### src/rtl/avl_uart_master.sv
// ---------------------------------------------------------------------------
// avl_uart_master
//
// Avalon-MM master that drives the slave port of avl_uart_interface for a
// streaming client. After reset it writes the UART config register (addr 3),
// then loops: poll status (addr 0), and based on the status either push one
// client TX word (addr 1), pull one RX word (addr 2) into a one-entry output
// register, rewrite the config, or poll again.
//
// Ports:
//   avl_clk_i, avl_reset_ni       clock, asynchronous active-low reset
//   avl_address_o .. avl_read_o   Avalon-MM command outputs (word address < 4)
//   avl_readdata_i, avl_waitrequest_i, avl_readdatavalid_i  Avalon responses
//   tx_data_i/tx_valid_i/tx_ready_o  client TX word, ready pulses on capture
//   rx_data_o/rx_valid_o/rx_ready_i  received word held until consumed
//   cfg_data_i/cfg_load_i         request a config register rewrite
//   busy_o                        high whenever the FSM is not in POLL_RD
//   error_o                       sticky readdatavalid timeout flag
//
// Optional feature (macro AVL_RDV_TIMEOUT_EN): bounds each read wait to
// TIMEOUT cycles; on expiry error_o is set and polling restarts. Without the
// macro the FSM waits indefinitely and error_o is tied low.
// ---------------------------------------------------------------------------
module avl_uart_master #(
    parameter int          DATASIZE    = 20,
    parameter logic [31:0] CFG_DEFAULT = 32'h0000_01B2,
    parameter int          TIMEOUT     = 16
) (
    input  logic                avl_clk_i,
    input  logic                avl_reset_ni,
    output logic [13:0]         avl_address_o,
    output logic [3:0]          avl_byteenable_o,
    output logic [31:0]         avl_writedata_o,
    output logic                avl_write_o,
    output logic                avl_read_o,
    input  logic [31:0]         avl_readdata_i,
    input  logic                avl_waitrequest_i,
    input  logic                avl_readdatavalid_i,
    input  logic [DATASIZE-1:0] tx_data_i,
    input  logic                tx_valid_i,
    output logic                tx_ready_o,
    output logic [DATASIZE-1:0] rx_data_o,
    output logic                rx_valid_o,
    input  logic                rx_ready_i,
    input  logic [31:0]         cfg_data_i,
    input  logic                cfg_load_i,
    output logic                busy_o,
    output logic                error_o
);

    typedef enum logic [2:0] {
        CFG_WR, POLL_RD, POLL_WAIT, DECIDE, TX_WR, RX_RD, RX_WAIT
    } state_t;

    localparam logic [13:0] ADDR_STATUS = 14'd0;
    localparam logic [13:0] ADDR_TX     = 14'd1;
    localparam logic [13:0] ADDR_RX     = 14'd2;
    localparam logic [13:0] ADDR_CFG    = 14'd3;

    state_t      state;
    logic [31:0] cfg_value;
    logic        cfg_pending;
    logic        tx_full;     // status bit 3, latched at the last poll
    logic        rx_avail;    // status bit 2, latched at the last poll
    logic        rr_rx;       // round-robin: 1 means RX wins the next tie
    logic        tx_elig;
    logic        rx_elig;

    assign tx_elig          = tx_valid_i && !tx_full;
    assign rx_elig          = rx_avail && !rx_valid_o;
    assign avl_byteenable_o = 4'hF;
    assign busy_o           = (state != POLL_RD);

    // Upper read-data bits carry nothing this master consumes.
    logic unused_readdata;
    assign unused_readdata = &{1'b0, avl_readdata_i[31:DATASIZE]};

`ifdef AVL_RDV_TIMEOUT_EN
    localparam int TW = $clog2(TIMEOUT) + 1;
    logic [TW-1:0] tmo_cnt;
    logic          tmo_hit;
    assign tmo_hit = (tmo_cnt == TW'(TIMEOUT - 1));
`else
    assign error_o = 1'b0;
`endif

    // NOTE: every register here is updated with <= so all next-state values
    // are computed from the same pre-edge snapshot; blocking assignments would
    // make later statements see half-updated state.
    always_ff @(posedge avl_clk_i or negedge avl_reset_ni) begin
        if (!avl_reset_ni) begin
            state           <= CFG_WR;
            avl_address_o   <= ADDR_STATUS;
            avl_writedata_o <= '0;
            avl_write_o     <= 1'b0;
            avl_read_o      <= 1'b0;
            tx_ready_o      <= 1'b0;
            rx_data_o       <= '0;
            rx_valid_o      <= 1'b0;
            cfg_value       <= CFG_DEFAULT;
            cfg_pending     <= 1'b1;
            tx_full         <= 1'b0;
            rx_avail        <= 1'b0;
            rr_rx           <= 1'b0;
`ifdef AVL_RDV_TIMEOUT_EN
            tmo_cnt         <= '0;
            error_o         <= 1'b0;
`endif
        end else begin
            // Single-cycle strobes default low.
            avl_read_o <= 1'b0;
            tx_ready_o <= 1'b0;

            if (rx_valid_o && rx_ready_i)
                rx_valid_o <= 1'b0;

            case (state)
                CFG_WR: begin
                    if (!avl_write_o) begin
                        // Snapshot the value so it stays stable under
                        // waitrequest; a load arriving later re-arms pending.
                        avl_write_o     <= 1'b1;
                        avl_address_o   <= ADDR_CFG;
                        avl_writedata_o <= cfg_value;
                        cfg_pending     <= 1'b0;
                    end else if (!avl_waitrequest_i) begin
                        avl_write_o <= 1'b0;
                        state       <= POLL_RD;
                    end
                end
                POLL_RD: begin
                    avl_read_o    <= 1'b1;
                    avl_address_o <= ADDR_STATUS;
                    state         <= POLL_WAIT;
`ifdef AVL_RDV_TIMEOUT_EN
                    tmo_cnt       <= '0;
`endif
                end
                POLL_WAIT: begin
                    if (avl_readdatavalid_i) begin
                        tx_full  <= avl_readdata_i[3];
                        rx_avail <= avl_readdata_i[2];
                        state    <= DECIDE;
                    end
`ifdef AVL_RDV_TIMEOUT_EN
                    else if (tmo_hit) begin
                        error_o <= 1'b1;
                        state   <= POLL_RD;
                    end else begin
                        tmo_cnt <= tmo_cnt + TW'(1);
                    end
`endif
                end
                DECIDE: begin
                    if (cfg_pending) begin
                        state <= CFG_WR;
                    end else if (tx_elig && (!rx_elig || !rr_rx)) begin
                        avl_write_o     <= 1'b1;
                        avl_address_o   <= ADDR_TX;
                        avl_writedata_o <= 32'(tx_data_i);
                        tx_ready_o      <= 1'b1;
                        if (rx_elig)
                            rr_rx <= 1'b1;
                        state <= TX_WR;
                    end else if (rx_elig) begin
                        if (tx_elig)
                            rr_rx <= 1'b0;
                        state <= RX_RD;
                    end else begin
                        state <= POLL_RD;
                    end
                end
                TX_WR: begin
                    if (!avl_waitrequest_i) begin
                        avl_write_o <= 1'b0;
                        state       <= POLL_RD;
                    end
                end
                RX_RD: begin
                    avl_read_o    <= 1'b1;
                    avl_address_o <= ADDR_RX;
                    state         <= RX_WAIT;
`ifdef AVL_RDV_TIMEOUT_EN
                    tmo_cnt       <= '0;
`endif
                end
                RX_WAIT: begin
                    if (avl_readdatavalid_i) begin
                        rx_data_o  <= avl_readdata_i[DATASIZE-1:0];
                        rx_valid_o <= 1'b1;
                        state      <= POLL_RD;
                    end
`ifdef AVL_RDV_TIMEOUT_EN
                    else if (tmo_hit) begin
                        error_o <= 1'b1;
                        state   <= POLL_RD;
                    end else begin
                        tmo_cnt <= tmo_cnt + TW'(1);
                    end
`endif
                end
                default: state <= POLL_RD;
            endcase

            // A load may arrive in any state; last value wins.
            if (cfg_load_i) begin
                cfg_value   <= cfg_data_i;
                cfg_pending <= 1'b1;
            end
        end
    end

endmodule

### config.mk
export PLATFORM = asap7
export DESIGN_NAME = avl_uart_master
export DESIGN_NICKNAME = d
export VERILOG_FILES = /design/src/rtl/avl_uart_master.sv
export SDC_FILE = /design/constraint.sdc
export NUM_CORES = 1
export LEC_CHECK = 0
export ABC_AREA = 1
export BUFFER_PORTS_ARGS = -buffer_cell BUFx2_ASAP7_75t_R
export CAP_MARGIN = 20
export CORE_MARGIN = 1
export CORE_UTILIZATION = 35
export CORNER = TC
export CTS_CLUSTER_SIZE = 16
export DETAILED_ROUTE_END_ITERATION = 8
export MAX_ROUTING_LAYER = M5
export PLACE_DENSITY = 0.61
export SYNTH_ARGS = -nofsm -noshare
export SYNTH_HDL_FRONTEND = slang
export SYNTH_SLANG_ARGS = --single-unit
### constraint.sdc
# times in ps, capacitances in fF
create_clock -name avl_clk_i -period 380 [get_ports avl_clk_i]
set_input_delay 38 -clock avl_clk_i [delete_from_list [all_inputs] [get_ports avl_clk_i]]
set_output_delay 38 -clock avl_clk_i [all_outputs]
set_load 2 [all_outputs]
==> results.py <==
metrics = {
    "synthesis": {
        "synth_area_leader_cell": "DFFASRHQNx1",
        "synth_top_cell_area_share_pct": 51.6,
        "ys_top_cells_by_count": "DFFASRHQNx1, AO21x1, NOR2x1",
        "syn_area_per_cell_um2": 0.144,
        "synth_most_common_cell": "DFFASRHQNx1",
        "synth_ff_type": "DFFASRHQNx1",
        "ys_async_sr_fraction_pct": 100,
        "synth_area_leaders": "DFFASRHQNx1, AO21x1, OAI21x1",
        "ys_ff_latch": 97,
        "ys_seq_area_share_pct": 51.6,
        "syn_inst": 496,
        "ys_types": 25,
        "netlist_area_um2": 71.3,
        "yosys_warnings": 1,
    },
    "clock_tree": {
        "cts.sinks": 97,
        "clk_path_buf_depth": 2,
        "worstSkewPairLatency_ps": 66,
        "clk_pin_slew_ps": 28,
        "cts-resized-gates": 0,
        "cts_max_level": 3,
        "cts_setup_buffers": 0,
        "clockRootBuffer": "BUFx4",
        "hold_buffers": 58,
        "cts_tree": "done",
        "cts_buffers": 9,
    },
    "critical_path": {
        "cp_data_arrival_time_ps": 315,
        "critical_path_class": "reg -> out",
        "critPathMaxStageDelay_ps": 99,
        "path_cells": "INVx2 -> BUFx3 -> NOR2x1 -> NAND2x1 -> BUFx2",
        "cp_num_buf_inv": 3,
        "crit_fanout": 14,
        "worst_setup_path_end_kind": "primary output",
        "critPathRequiredTime_ps": 342,
        "path_delay_family": "flip-flops",
        "start_kind": "flop",
        "cp_num_cells": 5,
        "reg2regPathDepth": 6,
        "slowest_stage": "DFFASRHQNx1",
        "r2r_slack_ps": 32,
    },
    "placed_design": {
        "port_buffers": 137,
        "hpwl_mm": 1.13,
        "gp_congestion": 0.593,
    },
    "pwr": {
        "powerDensity_nw_per_um2": 14400,
        "ir_drop_mv": 2.95,
        "p_leak_nw": 59.3,
    },
    "detailed_routing": {
        "drt_wl_total_mm": 1.59,
        "vias": 5338,
        "drt_first_iter_violations": 103,
        "antenna_left": 0,
        "via_per_inst": 5.84,
        "wl_per_cell_um": 1.74,
        "drc": 0,
        "drt-pass1-iter-count": 3,
    },
    "global_route": {
        "grt_usage_pct": 9.51,
        "grt_pass1_wl_mm": 2.49,
        "grt_max_degree": 43,
        "grt_pass1_vias": 5111,
        "overflow": 0,
    },
    "timing": {
        "period_share_pct": 93.0,
        "slew_violations": 0,
        "rsz0062_at_grt": "no",
        "hold_slack_ps": 3.19,
        "slew-limit-headroom_pct": 51.5,
        "worst_pin_slew_ps": 155,
        "timing.setup.tns_ps": 0,
        "setup_viol": 0,
        "clock.fmax_mhz": 2830,
        "hold_violations": 0,
        "fin_crit_ps": 353,
        "skew_ps": 4.81,
    },
    "floorplanning": {
        "rows": 52,
        "start_util_pct": 35.8,
        "die_w_um": 16.3,
        "ioPinCount": 167,
        "die-area_um2": 265,
        "dieHeight_um": 16.3,
        "coreArea_um2": 199,
    },
    "outcome": {
        "status": "complete, no violations",
    },
    "final_layout": {
        "final_net_count": 896,
        "drive_above_1_share_pct": 32.5,
        "area.growth.synth_to_final_pct": 32.4,
        "n_fill_cell": 1056,
        "diodes": 0,
    },
    "hold_path": {
        "hold_path_class": "in -> reg",
        "min_path_cells": 4,
    },
    "job": {
        "cap_violations": 0,
    },
}
## layout by cell type, fill, tap and decap left out, drive strengths merged
master	instances
BUF	245
AOI22	1
TIELO	13
NOR3	4
AND2	4
AOI21	3
AND4	1
NAND3	3
NOR2	88
INV	73
AND3	3
MAJ	1
NAND2	12
OAI21	67
TIEHI	101
AO21	92
OA21	2
DFFASRHQN	97
## layout make-up
cell class	count	area, um^2	share of cell area (%)
multi-input combinational	281	27.5	29.1
clock inverter	4	0.321	0.340
tap	104	3.03	3.21
inverter	69	3.11	3.29
clock buffer	12	1.27	1.34
tie	114	4.99	5.28
timing repair buffer	233	17.5	18.5
sequential	97	36.8	38.9
## kinds of logic (layout without fill, tap and decap cells)
logic type                 Yosys count  in the layout  share of synthesized area [%]
AOI/OAI and AO/OA                  165            165                           23.2
other                                2            114                          0.123
buffers and inverters              116            318                           9.81
adders and majority gates            1              1                          0.184
DFF                                 97             97                           51.6
and+or+nand+nor                    115            115                           15.1
## per-layer routing
layer	part of all wire, %	wire [um]	global-route usage [%]	vias to the layer above
M7	0	0	-	-
M6	0	0	-	0
M5	5.5	88	2.73	0
M4	9.3	147	2.86	100
M3	48	762	14.4	304
M2	37	587	15.8	2879
M1	-	-	-	2055
## worst paths after layout
kind	startpoint	to
max	state[2]	busy_o
min	tx_data_i[14]	avl_writedata_o[14]
max reg2reg	state[1]	avl_address_o[1]
min reg2reg	avl_address_o[1]	avl_address_o[1]
max in group asynchronous	avl_reset_ni	avl_writedata_o[6]
min in group asynchronous	avl_reset_ni	cfg_value[10]
## where the power goes
part	internal, W	leakage [nW]	total [W]	switching [W]
registers	0.000419	16.9	0.000482	0.0000630
logic	0.000285	40.5	0.000712	0.000427
clock network	0.0000636	1.88	0.000165	0.000102
total	0.000768	59.3	0.00136	0.000591
## metrics by stage
| step | cells | total power (W) | util (%) | worst slack [ps] | cell area (um^2) |
|---|---|---|---|---|---|
| 5_1_grt | 914 | 0.00142 | 47.4 | 10.9 | 94.4 |
| 6_report | 914 | 0.00136 | 47.4 | 26.6 | 94.4 |
| 3_3_place_gp | 813 | 0.00119 | 43.4 | 29.9 | 86.6 |
| 2_1_floorplan | 608 | 0.00104 | - | 89.9 | 76.2 |
| 4_1_cts | 887 | 0.00137 | 46.4 | 23.1 | 92.5 |
| 3_5_place_dp | 813 | 0.00119 | 43.4 | 26.3 | 86.6 |
## worst min-delay path, cell delays in order
cell and delay, ps:
BUFx2 16, NOR2x1 10, AO21x1 15, OAI21x1 9
## state kept, by name, indices dropped and copies added (netlist names), 2 cells and up
register	cells
avl_writedata_o	32
state	3
rx_data_o	20
cfg_value	32
avl_address_o	2
No activity file was read; power rests on OpenSTA's default activity.
